### src/rtl/ascii_pkg.sv
// Shared ASCII range constants, classification record and frame-statistics FSM states.
package ascii_pkg;

    localparam logic [7:0] PRT_LO = 8'h21;
    localparam logic [7:0] PRT_HI = 8'h7E;
    localparam logic [7:0] NUM_LO = 8'h30;
    localparam logic [7:0] NUM_HI = 8'h39;
    localparam logic [7:0] CAP_LO = 8'h41;
    localparam logic [7:0] CAP_HI = 8'h5A;
    localparam logic [7:0] LC_LO  = 8'h61;
    localparam logic [7:0] LC_HI  = 8'h7A;
    localparam logic [7:0] SPACE  = 8'h20;
    localparam logic [7:0] EXT_LO = 8'h80;

    // Field order matches the cls output bus, MSB first.
    typedef struct packed {
        logic is_ext;
        logic is_space;
        logic is_printable;
        logic is_num;
        logic is_lc;
        logic is_cap;
    } char_class_t;

    typedef enum logic {
        COUNT  = 1'b0,
        REPORT = 1'b1
    } stat_state_e;

    function automatic logic in_range(input logic [7:0] c, input logic [7:0] lo, input logic [7:0] hi);
        return (c >= lo) && (c <= hi);
    endfunction

endpackage

### src/rtl/char_classify.sv
// Combinational ASCII classifier for 7- or 8-bit codes; 8-bit codes 0x80-0xFF are extended.
module char_classify
    import ascii_pkg::*;
#(
    parameter int CHAR_W = 7
) (
    input  logic [CHAR_W-1:0] code_i,
    output char_class_t       class_o
);

    logic [7:0] code8;
    assign code8 = 8'(code_i);

    always_comb begin
        class_o              = '0;
        class_o.is_printable = in_range(code8, PRT_LO, PRT_HI);
        class_o.is_num       = in_range(code8, NUM_LO, NUM_HI);
        class_o.is_cap       = in_range(code8, CAP_LO, CAP_HI);
        class_o.is_lc        = in_range(code8, LC_LO, LC_HI);
        class_o.is_space     = (code8 == SPACE);
        // A 7-bit code can never reach the extended range.
        class_o.is_ext       = (CHAR_W == 8) && (code8 >= EXT_LO);
    end

endmodule

### src/rtl/ascii_frame_stats.sv
// Streaming ASCII classifier with per-frame saturating class counters and a
// statistics record handed out over a valid/ready handshake at each frame end.
module ascii_frame_stats
    import ascii_pkg::*;
#(
    parameter int         CHAR_W   = 7,
    parameter int         CNT_W    = 8,
    parameter logic [7:0] EOL_CHAR = 8'h0A
) (
    input  logic              clk,
    input  logic              rst_n,
    input  logic              in_valid,
    output logic              in_ready,
    input  logic [CHAR_W-1:0] in_char,
    input  logic              in_last,
    output logic              cls_valid,
    output logic [5:0]        cls,
    output logic              stat_valid,
    input  logic              stat_ready,
    output logic [CNT_W-1:0]  stat_chars,
    output logic [CNT_W-1:0]  stat_cap,
    output logic [CNT_W-1:0]  stat_lc,
    output logic [CNT_W-1:0]  stat_num,
    output logic [CNT_W-1:0]  stat_prt,
    output logic              stat_sat
);

    // Counter slots: 0 chars, 1 cap, 2 lc, 3 num, 4 prt.
    localparam int N_CNT = 5;

    char_class_t char_class;
    stat_state_e state_q;
    logic        in_ready_q;
    logic        stat_valid_q;
    logic        cls_valid_q;
    logic [5:0]  cls_q;
    logic        sat_q;
    logic        sat_d;
    logic [N_CNT-1:0][CNT_W-1:0] cnt_q;
    logic [N_CNT-1:0][CNT_W-1:0] cnt_d;
    logic [N_CNT-1:0] inc;
    logic [N_CNT-1:0] at_max;
    logic        accept;
    logic        frame_end;
    logic        clear;

    char_classify #(
        .CHAR_W (CHAR_W)
    ) u_classify (
        .code_i  (in_char),
        .class_o (char_class)
    );

    assign accept    = in_valid && in_ready_q;
    assign frame_end = accept && ((in_char == EOL_CHAR[CHAR_W-1:0]) || in_last);
    assign clear     = (state_q == REPORT) && stat_ready;
    assign inc       = {char_class.is_printable, char_class.is_num, char_class.is_lc,
                        char_class.is_cap, 1'b1} & {N_CNT{accept}};

    for (genvar gi = 0; gi < N_CNT; gi++) begin : g_max
        assign at_max[gi] = &cnt_q[gi];
    end

    always_comb begin
        cnt_d = cnt_q;
        sat_d = sat_q;
        if (clear) begin
            cnt_d = '0;
            sat_d = 1'b0;
        end else begin
            for (int i = 0; i < N_CNT; i++) begin
                if (inc[i]) begin
                    if (at_max[i]) begin
                        sat_d = 1'b1;
                    end else begin
                        cnt_d[i] = cnt_q[i] + 1'b1;
                    end
                end
            end
        end
    end

    always_ff @(posedge clk) begin
        if (!rst_n) begin
            cnt_q <= '0;
            sat_q <= 1'b0;
        end else begin
            cnt_q <= cnt_d;
            sat_q <= sat_d;
        end
    end

    // in_ready and stat_valid are registered alongside the state, so in_ready
    // never depends combinationally on in_valid.
    always_ff @(posedge clk) begin
        if (!rst_n) begin
            state_q      <= COUNT;
            in_ready_q   <= 1'b1;
            stat_valid_q <= 1'b0;
        end else begin
            case (state_q)
                COUNT: begin
                    if (frame_end) begin
                        state_q      <= REPORT;
                        in_ready_q   <= 1'b0;
                        stat_valid_q <= 1'b1;
                    end
                end
                REPORT: begin
                    if (stat_ready) begin
                        state_q      <= COUNT;
                        in_ready_q   <= 1'b1;
                        stat_valid_q <= 1'b0;
                    end
                end
                default: begin
                    state_q      <= COUNT;
                    in_ready_q   <= 1'b1;
                    stat_valid_q <= 1'b0;
                end
            endcase
        end
    end

    always_ff @(posedge clk) begin
        if (!rst_n) begin
            cls_valid_q <= 1'b0;
            cls_q       <= '0;
        end else begin
            cls_valid_q <= accept;
            if (accept) begin
                cls_q <= char_class;
            end
        end
    end

    assign in_ready   = in_ready_q;
    assign stat_valid = stat_valid_q;
    assign cls_valid  = cls_valid_q;
    assign cls        = cls_q;
    assign stat_chars = cnt_q[0];
    assign stat_cap   = cnt_q[1];
    assign stat_lc    = cnt_q[2];
    assign stat_num   = cnt_q[3];
    assign stat_prt   = cnt_q[4];
    assign stat_sat   = sat_q;

endmodule

### config.mk
export PLATFORM = ihp-sg13g2
export DESIGN_NAME = ascii_frame_stats
export DESIGN_NICKNAME = d
export VERILOG_FILES = /design/src/rtl/ascii_pkg.sv /design/src/rtl/char_classify.sv /design/src/rtl/ascii_frame_stats.sv
export SDC_FILE = /design/constraint.sdc
export NUM_CORES = 1
export LEC_CHECK = 0
export BUFFER_PORTS_ARGS = -buffer_cell sg13g2_buf_2
export CAP_MARGIN = 0
export CORE_MARGIN = 20
export CORE_UTILIZATION = 45
export DETAILED_ROUTE_END_ITERATION = 12
export PLACE_DENSITY = 0.65
export SLEW_MARGIN = 5
export SYNTH_ARGS = -nofsm -noshare
export SYNTH_HDL_FRONTEND = slang
export SYNTH_HIERARCHICAL = 1
export SYNTH_SLANG_ARGS = --single-unit
### constraint.sdc
create_clock -name clk -period 1.77 [get_ports clk]
set_clock_uncertainty 0.1 [all_clocks]
set_input_delay 0.177 -clock clk [delete_from_list [all_inputs] [get_ports clk]]
set_output_delay 0.177 -clock clk [all_outputs]
set_load 0.05 [all_outputs]
# Yosys cells after proc, flatten, opt, wreduce, memory -nomap -nowiden
# Cells that the tools add are included.
dict set report op_classes {
  n_addsub 5
  n_mul 0
  n_div 0
  n_lt_le_gt_ge 8
  n_eq_ne 4
  shift 0
  n_mux 20
  n_bitwise 8
  reduce_logical 20
}
# operator count
set op_table {}
lappend op_table {{adder 8 x 1 -> 8 bit, second input constant} 5}
lappend op_table {{AND reduction 8 bit} 5}
lappend op_table {{<= comparator 7 bit, second input constant} 3}
lappend op_table {{two-way mux 1 bit} 17}
lappend op_table {{greater-or-equal comparator 7 x 6 -> 1 bit, second input constant} 2}
lappend op_table {{greater-or-equal comparator 7 bit, second input constant} 2}
lappend op_table {{AND reduction 2 bit} 6}
lappend op_table {{equality test 7 x 4 -> 1 bit, second input constant} 1}
lappend op_table {{equality test 7 x 6 -> 1 bit, second input constant} 1}
lappend op_table {{<= comparator 7 x 6 -> 1 bit, second input constant} 1}
lappend op_table {{logical AND 1 bit} 7}
lappend op_table {{inverter 1 bit} 7}
lappend op_table {{case mux 1 bit (2 select lines)} 3}
lappend op_table {{AND 5 bit} 1}
lappend op_table {{inequality test 2 bit, second input constant} 2}
lappend op_table {{OR reduction 2 bit} 1}
lappend op_table {{logical OR 1 bit} 1}
dict set report totals {
  register_bits 50
  latch_bits 0
  mem_bits_rw 0
  romBits 0
  inputBits 12
  out_inout_bits 50
  elab_cells 76
  mem_count 0
}

# Logic depth before layout (Yosys ltp)
# Gate-level depths: netlist of run 1.
dict set report depth {
  word_depth 13
  depth_mapped 8
  ltp_nobuf 8
}

# Hierarchy
# Netlist of run 1, hierarchy kept.
# module n_inst cells_per_inst area_per_inst_um2 seq_area_each_um2
set by_module_without_submodules {}
lappend by_module_without_submodules {ascii_frame_stats 1 263 4434.4 2498.4}
lappend by_module_without_submodules {char_classify 1 19 176.0 0.0}

# Worst setup path after synthesis of run 1
# Ideal clock, no wire load.
dict set report synth_path {
  path_type {in2reg}
  startpoint {input port in_char[2]}
  endpoint {register cnt_q (netlist bit stat_prt[5])}
  setup_time_ns 0.124
  arrival_time_ns 1.098
  required_time_ns 1.546
  path_slack_ns 0.449
  path_stages 8
  n_path_buf 0
  path_cell_list {or2_1 nor4_2 o21ai_1 and4_2 nand3_1 nor3_1 xnor2_1 nor2_1}
}
# item line
set synth_lines {}
lappend synth_lines {{start, declared} ascii_frame_stats.sv:14} ;# input logic [CHAR_W-1:0] in_char,
lappend synth_lines {{end signal, assigned} ascii_frame_stats.sv:88} ;# cnt_q <= cnt_d;
lappend synth_lines {{end, declared} ascii_frame_stats.sv:39} ;# logic [N_CNT-1:0][CNT_W-1:0] cnt_q;

==> run_results.csv, run 1 <==
group,metric,value,unit
finish,insertedDiodeCount,0,
worst_setup_path,r2r-end,"stat_num[6]",
synthesis,ys_types,27,
power,p_per_area,382,mW/mm^2
finish,seqCellArea,0.00250,mm^2
sta,finalCritPeriodShare,0.796,
synthesis,synth-seq-cells,51,
clock_tree,clk_pin_slew,0.05,ns
worst_setup_path,endpoint,"stat_prt[4]",
power,p_leak,281,nW
min_path,whs_path_depth,3,
clock_tree,postCtsHoldBufs,0,
sta,drv_slew,0,
worst_setup_path,crit_arrival,1.42,ns
synthesis,synth_area_per_cell,16.3,um^2
status,status,"finished clean",
sta,max_slew.worst_pin.slew,0.338,ns
min_path,hold_path_class,"input port to register",
sta,layout_setup_ws,0.362,ns
worst_setup_path,path_depth,9,
flow_run,drv_cap,0,
worst_setup_path,path_delay_family,"simple AND/OR/NAND/NOR gates",
worst_setup_path,cpPeakStageDelay,0.25,ns
grt,grt_pass1_vias,2209,
routing,drt_iter0_drc,91,
place,dp_hpwl,6940,um
place,dpl_worst_slack,0.128,ns
sta,fin_setup_tns,0,ns
sta,relSlewSlack,0.865,
clock_tree,cts_resized,0,
finish,final_nets,416,
synthesis,syn_area,0.00461,mm^2
grt,grt_usage,0.0627,
clock_tree,htreeDepth,3,
worst_setup_path,critPathBufInv,1,
worst_setup_path,r2r_setup_slack,0.45,ns
finish,fillers,566,
worst_setup_path,critical_path_class,"input port to register",
floorplanning,io_pins,62,
floorplanning,die_x,141,um
clock_tree,cts_made_buffers,9,
grt,grt_max_degree,9,
floorplanning,tapCellCount,0,
power,vdd_drop_max,3540,uV
grt,antenna_found_initial,0,
routing,vias,2128,
clock_tree,clk_latency,0.23,ns
grt,grt_pass1_wl,14000,um
sta,fin_crit,1.41,ns
finish,drive_gt1_frac,0.184,
sta,rsz0062_at_grt,"no",
sta,finalSetupViolCount,0,
worst_setup_path,cp-startpoint,"in_char[2]",
routing,routed_wl,8700,um
clock_tree,cts-root-buf,"buf_4",
synthesis,yosysWarningCount,4,
floorplanning,initial_core_util,0.465,
floorplanning,dieArea,0.0199,mm^2
place,io_buffer_count,61,
clock_tree,cts_setup_buffers,0,
worst_setup_path,worstSetupEndpointType,"register",
place,dp.cells,393,
worst_setup_path,slowest_stage,"and4_2",
floorplanning,core,0.00991,mm^2
sta,drv_fanout,0,
routing,drtPass1Iterations,4,
floorplanning,num_rows,26,
routing,wire_per_inst,21.4,um
floorplanning,die_h,141,um
worst_setup_path,startpoint_type,"input port",
power,p_total,2.17,mW
finish,final_core_util,0.574,
clock_tree,cts_max_path_buffers,2,
grt,grt_overflow,0,
clock_tree,cts_tree,"built",
clock_tree,cts_sinks,51,
worst_setup_path,cp.required,1.78,ns
synthesis,syn_inst,282,
worst_setup_path,crit_chain,"buf_2, or2_1, nor4_2, o21ai_1, and4_2, nand3_1, nor3_1, xnor2_1, nor2_1",
sta,max_freq,0.710,GHz
routing,drcViolationCount,0,
sta,finalHoldViolCount,0,
routing,final_antenna_net_count,0,
worst_setup_path,r2r_start,"in_ready",
worst_setup_path,critPathMaxFanout,5,
finish,multi_input_area,0.00192,mm^2
worst_setup_path,r2r_cells,5,
routing,viasPerCell,5.23,
finish,area_growth,23.3,%
finish,fin_cells,407,
place,place_congestion,0.504,
synthesis,ys_seq_area_frac,0.542,
==> worst min-delay path by stage <==
stage	start	endpoint	slack, ns
2_1_floorplan	state_q	state_q	0.18
3_3_place_gp	stat_valid	stat_valid	0.18
3_5_place_dp	stat_valid	stat_valid	0.18
4_1_cts	rst_n	cls[3]	0.11
5_1_grt	rst_n	cls[4]	0.11
6_report	rst_n	cls[5]	0.12
==> routing by layer <==
| metal | GRT usage | vias to the layer above | wire length, um |
|---|---|---|---|
| Metal1 | - | 1186 | - |
| Metal2 | 0.172 | 923 | 5050 |
| Metal3 | 0.0899 | 19 | 3520 |
| Metal4 | 0 | 0 | 131 |
| Metal5 | 0 | - | 0 |
==> report_power, final <==
group | switching, mW | internal (mW) | total [mW]
sequential | 0.0102 | 1.58 | 1.59
clock | 0.248 | 0.196 | 0.445
combinational | 0.0999 | 0.0393 | 0.139
==> per-stage QoR <==
stage          hold slack (ns)  cell area, um^2
2_1_floorplan            0.184             4970
3_3_place_gp             0.182             5530
3_5_place_dp             0.184             5530
4_1_cts                  0.112             5680
5_1_grt                  0.112             5680
6_report                 0.117             5680
==> cells in the mapped netlist (all sizes together) <==
| master | n | area, um^2 |
|---|---|---|
| dfrbpq | 51 | 2500 |
| nor2 | 44 | 327 |
| a21oi | 29 | 263 |
| nand2 | 25 | 181 |
| nor3 | 22 | 207 |
| inv | 20 | 109 |
| xnor2 | 17 | 247 |
| and3 | 10 | 127 |
| buf | 9 | 65.3 |
| nand4 | 9 | 98.0 |
| nand3 | 8 | 72.6 |
| nor2b | 7 | 63.5 |
| and2 | 6 | 54.4 |
| o21ai | 6 | 54.4 |
| and4 | 5 | 74.4 |
| nor4 | 4 | 54.4 |
| a21o | 2 | 25.4 |
| a221oi | 2 | 29.0 |
| or2 | 2 | 18.1 |
| mux2 | 1 | 18.1 |
| nand2b | 1 | 9.07 |
| tiehi | 1 | 7.26 |
| tielo | 1 | 7.26 |
==> worst min-delay path, cell delays in order <==
cell and delay, ns:
buf_2 0.06, inv_1 0.12, a21oi_1 0.06
==> cell usage in the layout (no fill, tap or decap) <==
master    instances
xnor2_1          17
nand2b_1          1
nand3_1           8
buf_2            61
tielo             1
and4_1            4
nand2_1          25
and3_1           10
nor2_2            2
dfrbpq_1         51
or2_1             2
nor3_1           21
nor2_1           42
inv_1            25
nor4_2            1
tiehi            51
nand4_1           9
mux2_1            1
o21ai_1           6
a21o_1            2
nor2b_1           7
a221oi_1          2
and2_1            6
buf_4             9
nor4_1            3
buf_1             9
a21oi_1          29
and4_2            1
nor3_2            1
==> logic make-up (layout without fill, tap and decap cells) <==
logic type             after synthesis  in the layout  share of synthesized area
AO/OA/AOI/OAI                       39             39                     0.0807
XOR/XNOR                            17             17                     0.0535
buffers and inverters               29            104                     0.0378
flip-flops                          51             51                      0.542
multiplexers                         1              1                    0.00394
other                                2             52                    0.00315
AND/OR/NAND/NOR                    143            143                      0.279
==> final cells by class <==
type / instances / area share
sequential: 51 / 0.440
multi-input combinational: 200 / 0.338
timing repair buffer: 70 / 0.109
tie: 52 / 0.0664
clock buffer: 9 / 0.0230
inverter: 20 / 0.0192
clock inverter: 5 / 0.00479
==> registers in the layout, indices dropped and copies added, names as in the netlist, 6 cells and up <==
name and count:
cls 6, stat_num 8, stat_prt 8, stat_chars 8, stat_cap 8, stat_lc 8
Note: power is estimated with default switching activity, not from simulation.
==> inputs of run 2 (changes only) <==
clock period = 1.45 ns   (was 1.77 ns; I/O delays follow)
==> run_results.csv, run 2 (synthesized netlist as in run 1, its figures left out) <==
group,metric,value,unit
floorplanning,dieArea,0.0199,mm^2
min_path,whs_path_depth,3,
sta,finalHoldViolCount,0,
power,p_leak,278,nW
worst_setup_path,critPathMaxFanout,8,
sta,fin_setup_tns,0,ns
finish,area_growth,24.6,%
clock_tree,cts_sinks,51,
sta,layout_setup_ws,0.149,ns
finish,insertedDiodeCount,0,
routing,wl_metal3,3620,um
worst_setup_path,cp.required,1.47,ns
worst_setup_path,worstSetupEndpointType,"register",
clock_tree,cts_setup_buffers,0,
sta,drv_fanout,0,
finish,layout_common_cells,"62 x buf_2, 51 x dfrbpq_1, 51 x tiehi",
routing,routed_wl,8560,um
worst_setup_path,r2r_start,"in_ready",
sta,finalCritPeriodShare,0.897,
floorplanning,die_h,141,um
worst_setup_path,r2r_setup_slack,0.15,ns
place,place_congestion,0.510,
power,p_per_area,463,mW/mm^2
status,status,"finished clean",
flow_run,drv_cap,0,
floorplanning,die_x,141,um
routing,drtPass1Iterations,4,
min_path,holdPathEnd,"state_q",
place,dp_hpwl,6740,um
sta,max_freq,0.769,GHz
grt,grt_pass1_wl,13300,um
worst_setup_path,r2r-end,"stat_chars[5]",
grt,grt_pass1_vias,2108,
worst_setup_path,startpoint_type,"register",
finish,final_nets,424,
place,io_buffer_count,61,
clock_tree,clk_latency,0.24,ns
routing,wire_per_inst,20.6,um
sta,relSlewSlack,0.876,
clock_tree,cts-root-buf,"buf_4",
floorplanning,initial_core_util,0.465,
finish,drive_gt1_frac,0.183,
routing,drt_iter0_drc,96,
routing,viasPerCell,5.09,
place,dpl_worst_slack,0.0140,ns
floorplanning,num_rows,26,
routing,vias,2111,
finish,final_common_cell,"buf_2",
clock_tree,htreeDepth,3,
clock_tree,cts_made_buffers,9,
grt,grt_usage,0.0600,
clock_tree,cts_resized,0,
floorplanning,core,0.00991,mm^2
clock_tree,clk_pin_slew,0.05,ns
grt,grt_max_degree,9,
floorplanning,io_pins,62,
routing,drcViolationCount,0,
routing,final_antenna_net_count,0,
clock_tree,cts_max_path_buffers,2,
clock_tree,postCtsHoldBufs,0,
power,vdd_drop_max,4990,uV
worst_setup_path,r2r_cells,5,
grt,grt_overflow,0,
sta,finalSetupViolCount,0,
sta,timing.hold.ws,0.0704,ns
sta,fin_crit,1.30,ns
routing,routed-wl-metal4,20,um
worst_setup_path,crit_arrival,1.32,ns
sta,drv_slew,0,
min_path,hold_path_class,"input port to register",
floorplanning,tapCellCount,0,
power,p_total,2.66,mW
clock_tree,cts_tree,"built",
worst_setup_path,critical_path_class,"register to register",
routing,wl_metal2,4910,um
grt,antenna_found_initial,0,
sta,max_slew.worst_pin.slew,0.312,ns
routing,highest_layer,"Metal4",
min_path,hold_start,"in_last",
sta,rsz0062_at_grt,"no",
## run 2: changes by cell type in the layout (fill, tap and decap cells not counted)
cell   previous run  this run
buf_1             9        16
buf_2            61        62
## run 2: area by class of cell
type                       count  area (um^2)
timing repair buffer          78          679
fill                         567         4160
sequential                    51         2500
multi-input combinational    200         1920
clock buffer                   9          131
clock inverter                 5         27.2
inverter                      20          109
tie                           52          377
## run 2: critical path, cell delays in order, from the launching register on
cell and delay, ns:
dfrbpq_1 0.23, and2_1 0.19, nand4_1 0.32, nor3_1 0.17, xnor2_1 0.12, nor2_1 0.05
## run 2: worst max path at each step
stage	start	to	slack (ns)	cells after the start
2_1_floorplan	in_ready	stat_prt[5]	0.13	5
3_3_place_gp	in_char[2]	stat_prt[5]	0.01	9
3_5_place_dp	in_char[2]	stat_prt[4]	0.01	9
4_1_cts	in_ready	stat_chars[3]	0.15	5
5_1_grt	in_ready	stat_chars[3]	0.04	5
6_report	in_ready	stat_chars[5]	0.15	5
## run 2: where the power goes
| group | switching, mW | internal (mW) |
|---|---|---|
| Clock | 0.312 | 0.239 |
| Sequential | 0.0132 | 1.93 |
| Combinational | 0.121 | 0.0493 |
## run 2: stage by stage
stage	util	area (um^2)	cells
6_report	0.580	5740	415
4_1_cts	0.580	5740	415
3_3_place_gp	0.564	5590	401
3_5_place_dp	0.564	5590	401
5_1_grt	0.580	5740	415
2_1_floorplan	-	4970	332
## run 2: metal layers
| layer | vias up | global-route usage |
|---|---|---|
| Metal1 | 1202 | - |
| Metal2 | 901 | 0.160 |
| Metal3 | 8 | 0.0890 |
| Metal4 | 0 | 0 |
| Metal5 | - | 0 |
==> inputs of run 3 (changes only) <==
PLACE_DENSITY = 0.69   (was 0.65)
==> run_results.csv, run 3 (synthesized netlist as in run 1, its figures left out) <==
group,metric,value,unit
sta,fin_crit,1.28,ns
grt,grt_overflow,0,
sta,fin_setup_tns,0,ns
floorplanning,die_x,141,um
grt,grt_pass1_vias,2166,
sta,relSlewSlack,0.874,
routing,routed_wl,8510,um
finish,insertedDiodeCount,0,
power,p_total,2.66,mW
power,p_switching,0.441,mW
floorplanning,dieArea,0.0199,mm^2
worst_setup_path,cp.required,1.47,ns
power,vdd_drop_max,8020,uV
floorplanning,initial_core_util,0.465,
worst_setup_path,cpPeakStageDelay,0.32,ns
sta,drv_fanout,0,
clock_tree,cts_setup_buffers,0,
power,swShare,0.166,
floorplanning,core,0.00991,mm^2
clock_tree,cts-root-buf,"buf_4",
routing,drcViolationCount,0,
clock_tree,postCtsHoldBufs,0,
routing,drtPass1Iterations,4,
sta,finalSetupViolCount,0,
clock_tree,cts_tree,"built",
grt,grt_max_degree,9,
finish,seqCellArea,0.00250,mm^2
finish,multi_input_area,0.00192,mm^2
worst_setup_path,slowest_stage,"nand4_1",
floorplanning,io_pins,62,
clock_tree,htreeDepth,3,
floorplanning,die_h,141,um
power,p_per_area,462,mW/mm^2
finish,fillers,560,
clock_tree,clk_pin_slew,0.05,ns
floorplanning,num_rows,26,
routing,vias,2156,
routing,wire_per_inst,20.5,um
sta,timing.hold.ws,0.0754,ns
min_path,hold_path_class,"input port to register",
finish,final_common_cell,"buf_2",
sta,max_slew.worst_pin.slew,0.317,ns
sta,finalHoldViolCount,0,
sta,max_freq,0.780,GHz
sta,rsz0062_at_grt,"no",
grt,grt_pass1_wl,13400,um
worst_setup_path,critical_path_class,"register to register",
worst_setup_path,crit_chain,"and2_1, nand4_1, nor3_1, xnor2_1, nor2_1",
clock_tree,cts_resized,0,
flow_run,drv_cap,0,
sta,finalCritPeriodShare,0.884,
routing,drt_iter0_drc,128,
routing,final_antenna_net_count,0,
worst_setup_path,startpoint_type,"register",
power,p_leak,279,nW
sta,layout_setup_ws,0.168,ns
clock_tree,cts_sinks,51,
power,p_clk_frac,0.206,
power,power.internal,2.21,mW
finish,area_growth,24.6,%
finish,drive_gt1_frac,0.183,
finish,layout_common_cells,"62 x buf_2, 51 x dfrbpq_1, 51 x tiehi",
routing,viasPerCell,5.20,
worst_setup_path,worstSetupEndpointType,"register",
worst_setup_path,crit_arrival,1.30,ns
power,p_comb_frac,0.064,
status,status,"finished clean",
clock_tree,clk_latency,0.23,ns
clock_tree,cts_max_path_buffers,2,
power,power_frac_seq,0.730,
place,dp_hpwl,6860,um
finish,final_nets,424,
place,dpl_worst_slack,0.0120,ns
grt,grt_usage,0.0598,
floorplanning,tapCellCount,0,
sta,drv_slew,0,
worst_setup_path,critPathMaxFanout,6,
clock_tree,cts_made_buffers,9,
place,place_congestion,0.499,
grt,antenna_found_initial,0,
place,io_buffer_count,61,
run 3: final timing paths:
path,from,to,slack [ns],cells after the start
hold reg to reg,stat_valid,stat_valid,0.20,2
hold / removal,in_last,state_q,0.08,3
setup reg to reg,in_ready,stat_chars[5],0.17,5
setup / recovery,in_ready,stat_chars[5],0.17,5
run 3: metal layers:
| metal | GRT usage | wire length (um) |
|---|---|---|
| Metal4 | 0 | 135 |
| Metal5 | 0 | 0 |
| Metal2 | 0.168 | 5050 |
| Metal3 | 0.0826 | 3320 |
run 3: layout make-up:
type | count | share of cell area
repair buffers | 78 | 0.118
flip-flops and latches | 51 | 0.435
clock buffers | 9 | 0.0227
tie cells | 52 | 0.0657
clock inverters | 5 | 0.00474
inverters | 20 | 0.0190
multi-input cells | 200 | 0.335
run 3: metrics by stage:
step | utilization | instances | area [um^2]
2_1_floorplan | - | 332 | 4970
3_3_place_gp | 0.564 | 401 | 5590
3_5_place_dp | 0.564 | 401 | 5590
4_1_cts | 0.580 | 415 | 5740
5_1_grt | 0.580 | 415 | 5740
6_report | 0.580 | 415 | 5740
run 3: power groups by stage:
stage	Clock (mW)	Sequential, mW	Combinational [mW]
CTS	0.570	1.94	0.170
detailed placement	0	1.97	0.170
global placement	0	1.97	0.168
finish	0.546	1.94	0.170
floorplan	0	2.00	0.0709
global route	0.615	1.94	0.190
run 3: critical path, delay by kind of cell, from the launching register on:
| kind | cells | cell delay, ns |
|---|---|---|
| xor gates and xnor gates | 1 | 0.12 |
| DFF | 1 | 0.23 |
| and+or+nand+nor | 4 | 0.72 |
